`src/rtl/time_source_gen_pkg.sv`:
```
// ----------------------------------------------------------------------------
// time_source_gen_pkg
// Shared definitions for the time source: packed time-word field widths,
// field maximum values, stopwatch state encoding, watch field-select encoding
// and a modulo step helper used for field adjust.
// ----------------------------------------------------------------------------
package time_source_gen_pkg;

    localparam int HOUR_W = 5;
    localparam int MIN_W  = 6;
    localparam int SEC_W  = 6;
    localparam int CSEC_W = 7;
    localparam int TIME_W = HOUR_W + MIN_W + SEC_W + CSEC_W;

    localparam logic [HOUR_W-1:0] HOUR_MAX = 5'd23;
    localparam logic [MIN_W-1:0]  MIN_MAX  = 6'd59;
    localparam logic [SEC_W-1:0]  SEC_MAX  = 6'd59;
    localparam logic [CSEC_W-1:0] CSEC_MAX = 7'd99;

    typedef enum logic [1:0] {
        SW_IDLE = 2'd0,
        SW_RUN  = 2'd1,
        SW_STOP = 2'd2
    } sw_state_t;

    typedef enum logic [1:0] {
        FIELD_CSEC = 2'd0,
        FIELD_SEC  = 2'd1,
        FIELD_MIN  = 2'd2,
        FIELD_HOUR = 2'd3
    } field_sel_t;

    // Step a field by +/-1 modulo (max_value + 1). Fields narrower than
    // 7 bits are passed zero-extended and truncated back by the caller.
    function automatic logic [6:0] step_mod(input logic [6:0] value,
                                            input logic [6:0] max_value,
                                            input logic       up);
        logic [6:0] result;
        if (up) begin
            result = (value == max_value) ? 7'd0 : value + 7'd1;
        end else begin
            result = (value == 7'd0) ? max_value : value - 7'd1;
        end
        return result;
    endfunction

endpackage

```
`src/rtl/time_source_gen_counter_chain.sv`:
```
// ----------------------------------------------------------------------------
// time_counter_chain
// One hour/min/sec/csec counter chain with full same-cycle carry, per-field
// adjust (no carry/borrow) and a synchronous clear that loads load_value.
// Ports:
//   clk, rst        clock, asynchronous active-low reset (loads INIT_VALUE)
//   tick            advance the chain by one csec
//   adj_en          enables field adjust
//   field_sel       field to adjust (csec/sec/min/hour)
//   up, down        adjust step direction; both high means no adjust
//   clear           synchronous load of load_value, highest priority
//   load_value      packed value loaded by clear
//   time_data       packed {hour, min, sec, csec}
// ----------------------------------------------------------------------------
module time_counter_chain
    import time_source_gen_pkg::*;
#(
    parameter logic [TIME_W-1:0] INIT_VALUE = '0
) (
    input  logic              clk,
    input  logic              rst,
    input  logic              tick,
    input  logic              adj_en,
    input  logic [1:0]        field_sel,
    input  logic              up,
    input  logic              down,
    input  logic              clear,
    input  logic [TIME_W-1:0] load_value,
    output logic [TIME_W-1:0] time_data
);

    logic [HOUR_W-1:0] hour, hour_next;
    logic [MIN_W-1:0]  min,  min_next;
    logic [SEC_W-1:0]  sec,  sec_next;
    logic [CSEC_W-1:0] csec, csec_next;
    logic              adjust;

    assign adjust = adj_en && (up ^ down);

    // An adjust takes the whole cycle: a coincident tick is dropped.
    always_comb begin
        hour_next = hour;
        min_next  = min;
        sec_next  = sec;
        csec_next = csec;
        if (clear) begin
            {hour_next, min_next, sec_next, csec_next} = load_value;
        end else if (adjust) begin
            case (field_sel)
                FIELD_CSEC: csec_next = CSEC_W'(step_mod(7'(csec), 7'(CSEC_MAX), up));
                FIELD_SEC:  sec_next  = SEC_W'(step_mod(7'(sec), 7'(SEC_MAX), up));
                FIELD_MIN:  min_next  = MIN_W'(step_mod(7'(min), 7'(MIN_MAX), up));
                default:    hour_next = HOUR_W'(step_mod(7'(hour), 7'(HOUR_MAX), up));
            endcase
        end else if (tick) begin
            if (csec == CSEC_MAX) begin
                csec_next = '0;
                if (sec == SEC_MAX) begin
                    sec_next = '0;
                    if (min == MIN_MAX) begin
                        min_next  = '0;
                        hour_next = (hour == HOUR_MAX) ? '0 : hour + 1'b1;
                    end else begin
                        min_next = min + 1'b1;
                    end
                end else begin
                    sec_next = sec + 1'b1;
                end
            end else begin
                csec_next = csec + 1'b1;
            end
        end
    end

    always_ff @(posedge clk or negedge rst) begin
        if (!rst) begin
            {hour, min, sec, csec} <= INIT_VALUE;
        end else begin
            hour <= hour_next;
            min  <= min_next;
            sec  <= sec_next;
            csec <= csec_next;
        end
    end

    assign time_data = {hour, min, sec, csec};

endmodule

```
`src/rtl/time_source_gen.sv`:
```
// ----------------------------------------------------------------------------
// time_source_gen
// Produces the packed 24-bit time word for the display path from either a
// stopwatch chain or a free-running watch chain.
// Ports:
//   clk, rst      clock, asynchronous active-low reset
//   i_mode        0 = stopwatch on output, 1 = watch on output
//   i_run_stop    pulse, toggles stopwatch run/stop
//   i_clear       pulse, clears stopwatch when not running
//   i_set_en      level, enables watch field adjust
//   i_sel_field   watch field to adjust (0 csec, 1 sec, 2 min, 3 hour)
//   i_up, i_down  pulses, step the selected watch field
//   o_time_data   registered packed {hour, min, sec, csec}
//   o_running     high while the stopwatch is in RUN
//   o_tick        one-cycle pulse at each TICK_HZ tick
// ----------------------------------------------------------------------------
module time_source_gen
    import time_source_gen_pkg::*;
#(
    parameter int CLK_FREQ  = 100_000_000,
    parameter int TICK_HZ   = 100,
    parameter int INIT_HOUR = 12
) (
    input  logic              clk,
    input  logic              rst,
    input  logic              i_mode,
    input  logic              i_run_stop,
    input  logic              i_clear,
    input  logic              i_set_en,
    input  logic [1:0]        i_sel_field,
    input  logic              i_up,
    input  logic              i_down,
    output logic [TIME_W-1:0] o_time_data,
    output logic              o_running,
    output logic              o_tick
);

    localparam int DIV   = CLK_FREQ / TICK_HZ;
    localparam int CNT_W = (DIV > 1) ? $clog2(DIV) : 1;
    localparam logic [CNT_W-1:0]  CNT_LAST   = CNT_W'(DIV - 1);
    localparam logic [TIME_W-1:0] WATCH_INIT = {HOUR_W'(INIT_HOUR), 19'd0};

    logic [CNT_W-1:0]  tick_cnt;
    sw_state_t         state, state_next;
    logic              running;
    logic              sw_tick;
    logic              sw_clear;
    logic [TIME_W-1:0] sw_time;
    logic [TIME_W-1:0] watch_time;

    always_ff @(posedge clk or negedge rst) begin
        if (!rst) begin
            tick_cnt <= '0;
        end else if (tick_cnt == CNT_LAST) begin
            tick_cnt <= '0;
        end else begin
            tick_cnt <= tick_cnt + 1'b1;
        end
    end

    assign o_tick = (tick_cnt == CNT_LAST);

    always_ff @(posedge clk or negedge rst) begin
        if (!rst) begin
            state <= SW_IDLE;
        end else begin
            state <= state_next;
        end
    end

    // run_stop takes priority over clear in every state.
    always_comb begin
        state_next = state;
        if (i_run_stop) begin
            case (state)
                SW_IDLE: state_next = SW_RUN;
                SW_RUN:  state_next = SW_STOP;
                SW_STOP: state_next = SW_RUN;
                default: state_next = SW_IDLE;
            endcase
        end else if (i_clear && state != SW_RUN) begin
            state_next = SW_IDLE;
        end
    end

    // The chain counts on the current state, so a tick landing on the
    // RUN->STOP edge is still counted.
    always_comb begin
        running  = (state == SW_RUN);
        sw_tick  = o_tick && (state == SW_RUN);
        sw_clear = i_clear && !i_run_stop && (state != SW_RUN);
    end

    assign o_running = running;

    time_counter_chain #(
        .INIT_VALUE ('0)
    ) u_stopwatch (
        .clk        (clk),
        .rst        (rst),
        .tick       (sw_tick),
        .adj_en     (1'b0),
        .field_sel  (2'b00),
        .up         (1'b0),
        .down       (1'b0),
        .clear      (sw_clear),
        .load_value ('0),
        .time_data  (sw_time)
    );

    time_counter_chain #(
        .INIT_VALUE (WATCH_INIT)
    ) u_watch (
        .clk        (clk),
        .rst        (rst),
        .tick       (o_tick),
        .adj_en     (i_set_en),
        .field_sel  (i_sel_field),
        .up         (i_up),
        .down       (i_down),
        .clear      (1'b0),
        .load_value (WATCH_INIT),
        .time_data  (watch_time)
    );

    always_ff @(posedge clk or negedge rst) begin
        if (!rst) begin
            o_time_data <= '0;
        end else begin
            o_time_data <= i_mode ? watch_time : sw_time;
        end
    end

endmodule

```
`config.mk`:
```
export PLATFORM = asap7
export DESIGN_NAME = time_source_gen
export DESIGN_NICKNAME = d
export VERILOG_FILES = /design/src/rtl/time_source_gen_pkg.sv /design/src/rtl/time_source_gen_counter_chain.sv /design/src/rtl/time_source_gen.sv
export SDC_FILE = /design/constraint.sdc
export NUM_CORES = 1
export LEC_CHECK = 0
export BUFFER_PORTS_ARGS = -buffer_cell BUFx2_ASAP7_75t_R
export CAP_MARGIN = 5
export CORE_ASPECT_RATIO = 1.5
export CORE_MARGIN = 0.75
export CORE_UTILIZATION = 67
export CORNER = WC
export DETAILED_ROUTE_END_ITERATION = 10
export PLACE_DENSITY = 0.88
export SYNTH_ARGS = -nofsm -noshare
export SYNTH_HDL_FRONTEND = slang
export SYNTH_HIERARCHICAL = 1
export SYNTH_MINIMUM_KEEP_SIZE = 0
export SYNTH_SLANG_ARGS = --single-unit
```
`constraint.sdc`:
```
# times in ps, capacitances in fF
create_clock -name clk -period 1310 [get_ports clk]
set_input_delay 196.5 -clock clk [delete_from_list [all_inputs] [get_ports clk]]
set_output_delay 196.5 -clock clk [all_outputs]
set_load 2 [all_outputs]
```
After elaboration in Yosys (flattened, before gate mapping)
Index checks and enable logic that the tools add are counted.
{"block": "totals", "latch_bits": 0, "mem_bits_rw": 0, "mem_count": 0, "reg_bits": 94, "rom_bits": 0}
{"block": "op_classes", "eq_ne": 18, "addsub": 16, "reduce_logical": 30, "n_lt_le_gt_ge": 0, "mux": 56, "n_div": 0, "shifts": 0, "n_mul": 0, "bitwise_logic": 1}
{"cell": "6-bit two-way mux", "n": 26}
{"cell": "5-bit two-way mux", "n": 16}
{"cell": "7-bit two-way mux", "n": 9}
{"cell": "6-bit by 1-bit adder with 6-bit output, second input constant", "n": 6}
{"cell": "6-bit equality test, second input constant", "n": 4}
{"cell": "24-bit two-way mux", "n": 1}
{"cell": "20-bit by 1-bit adder with 20-bit output, second input constant", "n": 1}
{"cell": "20-bit equality test, second input constant", "n": 1}
{"cell": "20-bit two-way mux", "n": 1}
{"cell": "2-bit nonzero test", "n": 9}
{"cell": "5-bit by 1-bit adder with 5-bit output, second input constant", "n": 3}
{"cell": "7-bit by 1-bit adder with 7-bit output, second input constant", "n": 2}
{"cell": "7-bit equality test, second input constant", "n": 2}
{"cell": "6-bit zero test", "n": 2}
{"cell": "6-bit by 1-bit subtractor with 6-bit output, second input constant", "n": 2}
{"cell": "5-bit equality test, second input constant", "n": 2}
{"cell": "2-bit inequality test, second input constant", "n": 4}
{"cell": "4-bit AND reduction", "n": 2}
{"cell": "7-bit zero test", "n": 1}
{"cell": "7-bit by 1-bit subtractor with 7-bit output, second input constant", "n": 1}
{"cell": "3-bit AND reduction", "n": 2}
{"cell": "1-bit logical AND", "n": 5}
{"cell": "5-bit zero test", "n": 1}
{"cell": "5-bit AND reduction", "n": 1}
{"cell": "other kinds (12)", "n": 17}

Depth between registers and ports, before layout
Gate-level depths: netlist of run 1.
{"block": "depth", "word_depth": 7, "ltp_mapped": 12}

Modules after synthesis
Netlist of run 1, hierarchy kept.
{"module": "time_counter_chain at u_stopwatch", "cells_each": 300, "area_each_um2": 37.544, "seq_area_each_um2": 9.098, "n_inst": 1}
{"module": "time_counter_chain at u_watch", "cells_each": 308, "area_each_um2": 37.150, "seq_area_each_um2": 9.098, "n_inst": 1}
{"module": "time_source_gen", "cells_each": 204, "area_each_um2": 31.201, "seq_area_each_um2": 17.438, "n_inst": 1}

Least setup slack after synthesis of run 1
Ideal clock, no wire load.
{"block": "synth_path", "path_type": "reg-to-reg", "start": "reg tick_cnt[16]", "end": "reg u_watch.min[0]", "synth_period_minus_slack_ps": 702.0, "path_slack_ps": 608.0, "stages_incl_launch_ff": 13, "required_time_ps": 1299.4, "t_arrival_ps": 691.4, "cell_sequence": "DFFASRHQNx1 -> OR3x1 -> OR5x1 -> OR5x1 -> BUFx6f -> INVx1 -> INVx1 -> OR3x1 -> OA21x2 -> BUFx6f -> OR4x1 -> OA211x2 -> BUFx6f"}
{"block": "synth_between", "elab_chain_len": 3}
{"element": "start: declaration", "line": "time_source_gen.sv:43", "source": "logic [CNT_W-1:0] tick_cnt;"}
{"element": "start signal: assignment", "line": "time_source_gen.sv:57", "source": "tick_cnt <= tick_cnt + 1'b1;"}
{"element": "20-bit equality test", "line": "time_source_gen.sv:61", "source": "assign o_tick = (tick_cnt == CNT_LAST);"}
{"element": "via o_tick", "line": "time_source_gen.sv:35", "source": "output logic o_tick"}
{"element": "2-bit nonzero test (no line)"}
{"element": "4-bit AND reduction (no line)"}
{"element": "end signal: assignment", "line": "time_source_gen_counter_chain.sv:80", "source": "min <= min_next;"}
{"element": "end: declaration", "line": "time_source_gen_counter_chain.sv:33", "source": "logic [MIN_W-1:0] min, min_next;"}
The timed path passes the listed nets, and every way through them passes these cells.
A chain may end at the register's enable or synchronous reset.

Final worst setup path of run 1
{"block": "layout_path", "start": "reg tick_cnt[16]", "end": "out o_tick"}
{"block": "layout_between", "elab_chain_len": 1}
{"element": "20-bit equality test", "line": "time_source_gen.sv:61"}
{"element": "end: declaration", "line": "time_source_gen.sv:35"}
Every way passes these cells.

==> summary.txt, run 1 <==
Clock tree
  • H-tree depth: 3
  • CTS tree: done
  • Post-CTS Hold Buffers: 0
  • Root Buffer: BUFx4
  • Post-CTS sizing: 0
  • CTS sink count: 94
  • Skew-Pair Late Insertion Delay: 98 ps
  • Num CTS Buffers: 9
  • CTS max path bufs: 2
  • Worst-path clk slew: 46 ps
  • Postcts setup bufs: 0

Power and ir drop
  • Peak VDD IR: 989 uV
  • Lkg Pwr: 1010 nW
  • P per Cell Area: 2460 mW/mm^2

Critical path
  • CP Cell Sequence: OR3x1 -> OR5x1 -> OR5x1 -> INVx1 -> BUFx2
  • Worst Path Buf+Inv: 2
  • CP max FO: 8
  • Crit path DAT: 599 ps
  • CP most frequent cell: OR5x1
  • Slowest stage delay, CP: 125 ps
  • Data required time at the worst endpoint: 1114 ps
  • Setup CP Type: reg2out
  • Critical path's slowest cell: DFFASRHQNx1
  • Crit start category: flop
  • Worst Setup End Kind: output pin
  • Crit-path leading delay family: simple AND/OR/NAND/NOR gates

Logic synthesis
  • Netlist Area Pre-Place: 106 um^2
  • Ys flop type: DFFASRHQNx1
  • Count of cell types in the netlist: 47
  • Mapped Cells: 812
  • Post-synth ARST share: 100%
  • Seq/Total Area, Yosys: 33.7%
  • Post-Syn Area per Cell: 0.130 um^2
  • Top post-synthesis cells by count: 100 x INVx1, 94 x DFFASRHQNx1, 59 x AO21x1
  • Synth top area cells: DFFASRHQNx1 34%, AO21x1 4.9%, XNOR2x2 4.5%
  • Top cell type by total area after synthesis: DFFASRHQNx1
  • Yosys top cell area share: 33.7%
  • Yosys reg bits: 94
  • Syn. warnings: 34
  • Most common cell in the netlist: INVx1

Detailed routing
  • Iter 0 DRT Violations: 273
  • Wire per inst: 1.89 um
  • Drt total wl: 2040 um
  • DRT Pass-1 Iters: 4
  • DRT M2 WL: 649 um
  • Via density per instance: 7.31
  • M4 Routed Length: 158 um
  • Via count: 7858
  • DR DRC count: 0
  • M3 wire len: 1180 um
  • Antenna viol nets, final: 0

Global routing
  • Global route overflow: 0
  • Vias in the first global route: 7074
  • Largest net degree at the start of global routing: 55
  • First-pass GRT wire length: 3320 um
  • Total GRT Usage: 12.7%

Placed design
  • # port buffers: 35
  • GP Congestion: 0.584
  • Hpwl dp: 1510 um

Timing
  • Final setup viols: 0
  • Fmax: 1.26 GHz
  • RSZ-0062 raised after global routing: false
  • Fin. Hold Viols: 0
  • Clock period minus worst slack: 795 ps
  • Setup TNS Final: 0 ps
  • Measured slew at the worst slew-check pin: 265 ps
  • Rel. slew slack: 17.1%
  • Pins over their slew limit: 0
  • Period utilization: 60.7%
  • Clk_skew: 7.87 ps
  • Hold Slack: 93.6 ps

Floorplan
  • Initial Util: 68.6%
  • Ports: 36
  • Die Span Y: 16.9 um
  • Die area: 199 um^2
  • Die width: 11.8 um
  • Row Count: 56
  • Area of the core: 154 um^2

Final layout
  • Area Overhead vs Synth: 8.67%
  • Share of cells above drive strength 1: 24.9%
  • Register area: 35.6 um^2
  • Layout Nets: 968
  • Multi-input logic area: 59.8 um^2
  • # fillers: 799
  • Ant diodes: 0

Status
  • Status: completed

Min path
  • Hold WC Path Type: reg2reg

Flow run
  • Max-Cap Viols: 0
-- sequential cells by signal (all words and copies together) (netlist names) --
register / flops
o_time_data: 24
tick_cnt: 20
u_stopwatch/csec: 7
u_watch/csec: 7
u_stopwatch/min: 6
u_stopwatch/sec: 6
u_watch/min: 6
u_watch/sec: 6
u_stopwatch/hour: 5
u_watch/hour: 5
state: 2
-- placed cells by master, fill, tap and decap left out, drive strengths merged, types with 29 or more instances in the layout --
cell type  synthesis  final
AND2              48     48
AND3              34     34
AO21              60     60
BUF               67     49
DFFASRHQN         94     94
INV              101    106
NAND2             29     29
NOR2              29     29
OA21              31     31
OR3               45     45
TIEHI              3     96
TIELO              1     72
XNOR2             30     30
-- metal layers --
| metal | vias to the layer above | global-route usage [%] | part of all wire, % |
|---|---|---|---|
| M1 | 2983 | - | - |
| M2 | 4291 | 27.0 | 32 |
| M3 | 519 | 29.6 | 58 |
| M4 | 65 | 1.45 | 7.8 |
| M5 | 0 | 2.95 | 2.3 |
| M6 | 0 | 0 | 0 |
| M7 | - | 0 | 0 |
-- cell families after synthesis --
logic type	share of synthesized area, %
flip-flops	33.7
AO/OA/AOI/OAI	25.4
buffers and inverters	9.72
AND/OR/NAND/NOR	24.8
other	0.165
XOR/XNOR	6.21
-- final cells by class --
type / instances / area share, %
clock buffer: 11 / 1.13
timing repair buffer: 38 / 2.45
tap: 112 / 2.84
tie: 168 / 6.39
inverter: 101 / 3.85
clock inverter: 5 / 0.431
sequential: 94 / 31.0
multi-input combinational: 546 / 52.0
-- through the flow --
step           setup slack (ps)  utilization, %  total power (W)  instance area, um^2  cells
6_report                    515            74.6         0.000283                  115   1075
4_1_cts                     517            74.6         0.000281                  115   1075
5_1_grt                     493            74.6         0.000292                  115   1075
3_3_place_gp                605            73.4         0.000240                  113   1059
2_1_floorplan               608               -         0.000232                  113    976
3_5_place_dp                592            73.4         0.000242                  113   1059
-- report_power, final --
group	switching [W]	total [W]	internal, W
sequential	0.0000307	0.000112	0.0000808
combinational	0.0000590	0.000131	0.0000708
clock	0.0000242	0.0000404	0.0000161
-- worst paths after layout --
kind,from,to,slack [ps],cells past startpoint
worst max-delay path,tick_cnt[16],o_tick,515,5
worst min-delay path,u_stopwatch/hour[4],u_stopwatch/hour[4],94,1
worst max register to register,tick_cnt[16],u_watch/hour[0],579,9
worst min register to register,u_stopwatch/hour[4],u_stopwatch/hour[4],94,1
max in group asynchronous,rst,o_time_data[4],977,2
min in group asynchronous,rst,u_watch/min[0],122,1
Power figures use the tool's default switching activity.
==> run 2: changes to the inputs <==
--- a/config.mk
+++ b/config.mk
@@ -9,10 +9,10 @@
 export CAP_MARGIN = 5
 export CORE_ASPECT_RATIO = 1.5
 export CORE_MARGIN = 0.75
-export CORE_UTILIZATION = 67
+export CORE_UTILIZATION = 63
 export CORNER = WC
 export DETAILED_ROUTE_END_ITERATION = 10
-export PLACE_DENSITY = 0.88
+export PLACE_DENSITY = 0.83
 export SYNTH_ARGS = -nofsm -noshare
 export SYNTH_HDL_FRONTEND = slang
 export SYNTH_HIERARCHICAL = 1
==> constraint.sdc (replaced) <==
# times in ps, capacitances in fF
create_clock -name clk -period 810 [get_ports clk]
set_input_delay 121.5 -clock clk [delete_from_list [all_inputs] [get_ports clk]]
set_output_delay 121.5 -clock clk [all_outputs]
set_load 2 [all_outputs]
==> run 2 against run 1 <==
- combinational power grew 60%
- cell area rose by 0.19%
- critical path type is now reg2reg
- critical path depth is 5 higher
- clock power up 63%
- power increased by 61%
- global-route usage down 0.83 points
- non-clock buffer count increased by 1
- first-iteration DRC count shrank 14%
- worst setup slack worse by 400 ps
==> summary.txt, run 2 (same netlist as run 1, synthesis figures left out) <==
Clock tree
  • Worst-path clk slew: 43 ps (-2 ps)
  • CTS sink count: 94 (unchanged)
  • Postcts setup bufs: 0 (unchanged)
  • Num CTS Buffers: 9 (unchanged)
  • Skew-Pair Late Insertion Delay: 99 ps (about the same)
  • Post-CTS sizing: 0 (unchanged)
  • CTS tree: done
  • CTS max path bufs: 2 (unchanged)
  • H-tree depth: 3 (unchanged)
  • Post-CTS Hold Buffers: 0 (unchanged)
  • Root Buffer: BUFx4

Placed design
  • # port buffers: 35 (unchanged)
  • DP Worst Slack: 132 ps (-460 ps)
  • Hpwl dp: 1520 um (+1.0%)
  • GP Congestion: 0.578 (-1.1%)
  • Placed insts: 1064 (+0.47%)

Final layout
  • Ant diodes: 0 (unchanged)
  • Area Overhead vs Synth: 8.88%
  • Commonest cells after routing, fill and taps aside: 100 x INVx1, 96 x TIEHIx1, 94 x DFFASRHQNx1
  • Largest register FFs: 24 (unchanged)
  • Largest registers: o_time_data: 24 flops, tick_cnt: 20 flops
  • Layout Nets: 969 (+0.10%)
  • Share of cells above drive strength 1: 25.0% (+0.078 points)
  • Commonest non-fill, non-tap cell in the layout: INVx1
  • Finished Layout Cells: 1080 (+0.47%)
  • Biggest register: o_time_data

Critical path
  • Reg2Reg Depth: 10 (+1)
  • Internal reg-to-reg setup slack: 118 ps (-461 ps)
  • Worst Setup End Kind: flop
  • FF-to-FF Start: tick_cnt[16]
  • Reg2reg end: u_stopwatch/hour[4]
  • Data required time at the worst endpoint: 875 ps (-238 ps)
  • Crit path DAT: 757 ps (+158 ps)
  • CP max FO: 7 (-1)
  • Crit start category: flop
  • Setup CP Type: reg2reg

Floorplan
  • Area of the core: 165 um^2 (+6.9%)
  • Die area: 210 um^2 (+5.7%)
  • Die width: 12.1 um (+2.7%)
  • Row Count: 58 (+3.6%)
  • Ports: 36 (unchanged)
  • Initial Util: 64.2% (-4.4 points)
  • Die Span Y: 17.4 um (+2.9%)

Power and ir drop
  • Final Power: 0.000456 W (+61%)
  • P per Cell Area: 3950 mW/mm^2 (+61%)
  • Peak VDD IR: 1770 uV (+79%)
  • Lkg Pwr: 1010 nW (+0.29%)

Detailed routing
  • DR DRC count: 0 (unchanged)
  • Via count: 7729 (-1.6%)
  • M3 wire len: 1180 um (+0.17%)
  • Drt total wl: 2040 um (+0.39%)
  • Via density per instance: 7.16 (-2.1%)
  • DRT M2 WL: 676 um (+4.2%)
  • M4 Routed Length: 146 um (-7.6%)
  • Wire per inst: 1.89 um (about the same)
  • Antenna viol nets, final: 0 (unchanged)
  • Iter 0 DRT Violations: 236 (-14%)
  • DRT Pass-1 Iters: 4 (unchanged)

Flow run
  • Max-Cap Viols: 0 (unchanged)

Timing
  • Fmax: 1.45 GHz
  • Clk_skew: 8.22 ps (+0.349 ps)
  • Setup TNS Final: 0 ps (unchanged)
  • Period utilization: 85.4%
  • Final worst slack: 118 ps (-396 ps)
  • Measured slew at the worst slew-check pin: 275 ps (+10.1 ps)
  • Clock period minus worst slack: 692 ps
  • Fin. Hold Viols: 0 (unchanged)
  • Rel. slew slack: 14.0% (-3.2 points)
  • Pins over their slew limit: 0 (unchanged)
  • RSZ-0062 raised after global routing: false
  • Final setup viols: 0 (unchanged)

Global routing
  • Vias in the first global route: 6941 (-1.9%)
  • Global route overflow: 0 (unchanged)
  • Total GRT Usage: 11.8% (-0.83 points)
  • First-pass GRT wire length: 3310 um (-0.24%)
  • Largest net degree at the start of global routing: 54 (-1.8%)

Status
  • Status: completed

Min path
  • Hold WC Path Type: in2async
-- run 2: changes by cell type in the layout (fill, tap and decap cells not counted), sizes merged --
cell	delta
BUF	+1
-- run 2: routing by layer --
layer / track usage, % / up-vias / share of wire, %
M1: - / 2985 / -
M2: 25.0 / 4253 / 33
M3: 27.7 / 450 / 58
M4: 1.85 / 41 / 7.1
M5: 2.47 / 0 / 2.0
M6: 0 / 0 / 0
M7: 0 / - / 0
-- run 2: cell type report --
type / instances / area (um^2)
multi-input combinational: 546 / 59.8
fill: 910 / 49.6
sequential: 94 / 35.6
tie: 168 / 7.35
inverter: 101 / 4.43
tap: 116 / 3.38
timing repair buffer: 39 / 2.90
clock buffer: 11 / 1.33
clock inverter: 5 / 0.481
-- run 2: critical path: stages (launching register included) --
cell         delay [ps]
DFFASRHQNx1         125
OR3x1                69
OR5x1                81
OR5x1                80
BUFx2                48
NOR2x1               34
INVx1                24
NOR3x1               28
AND4x1               79
NOR2x1               55
OAI22x1              32
-- run 2: how the worst max path moves through the flow --
stage	start	endpoint	slack (ps)	depth (start not counted)
floorplan	tick_cnt[16]	u_watch/min[0]	108	12
global placement	tick_cnt[16]	u_stopwatch/hour[4]	145	10
detailed placement	tick_cnt[16]	u_stopwatch/hour[4]	132	10
CTS	tick_cnt[16]	u_stopwatch/hour[4]	124	10
global route	tick_cnt[16]	u_stopwatch/hour[4]	102	10
finish	tick_cnt[16]	u_stopwatch/hour[4]	118	10
-- run 2: through the flow --
| step | cell area, um^2 | utilization, % | hold WS [ps] |
|---|---|---|---|
| after global routing | 115 | 69.9 | 47.8 |
| after detailed placement | 113 | 68.8 | 95.1 |
| after CTS | 115 | 69.9 | 51.4 |
| after global placement | 113 | 68.8 | 93.9 |
| final | 115 | 69.9 | 50.7 |
| after floorplan | 113 | - | 78.7 |
-- run 2: power by group --
group	leakage (nW)	switching (W)	internal, W	total [W]
Clock	31.5	0.0000391	0.0000267	0.0000659
Combinational	763	0.0000949	0.000114	0.000210
Sequential	218	0.0000490	0.000131	0.000180
Total	1010	0.000183	0.000272	0.000456
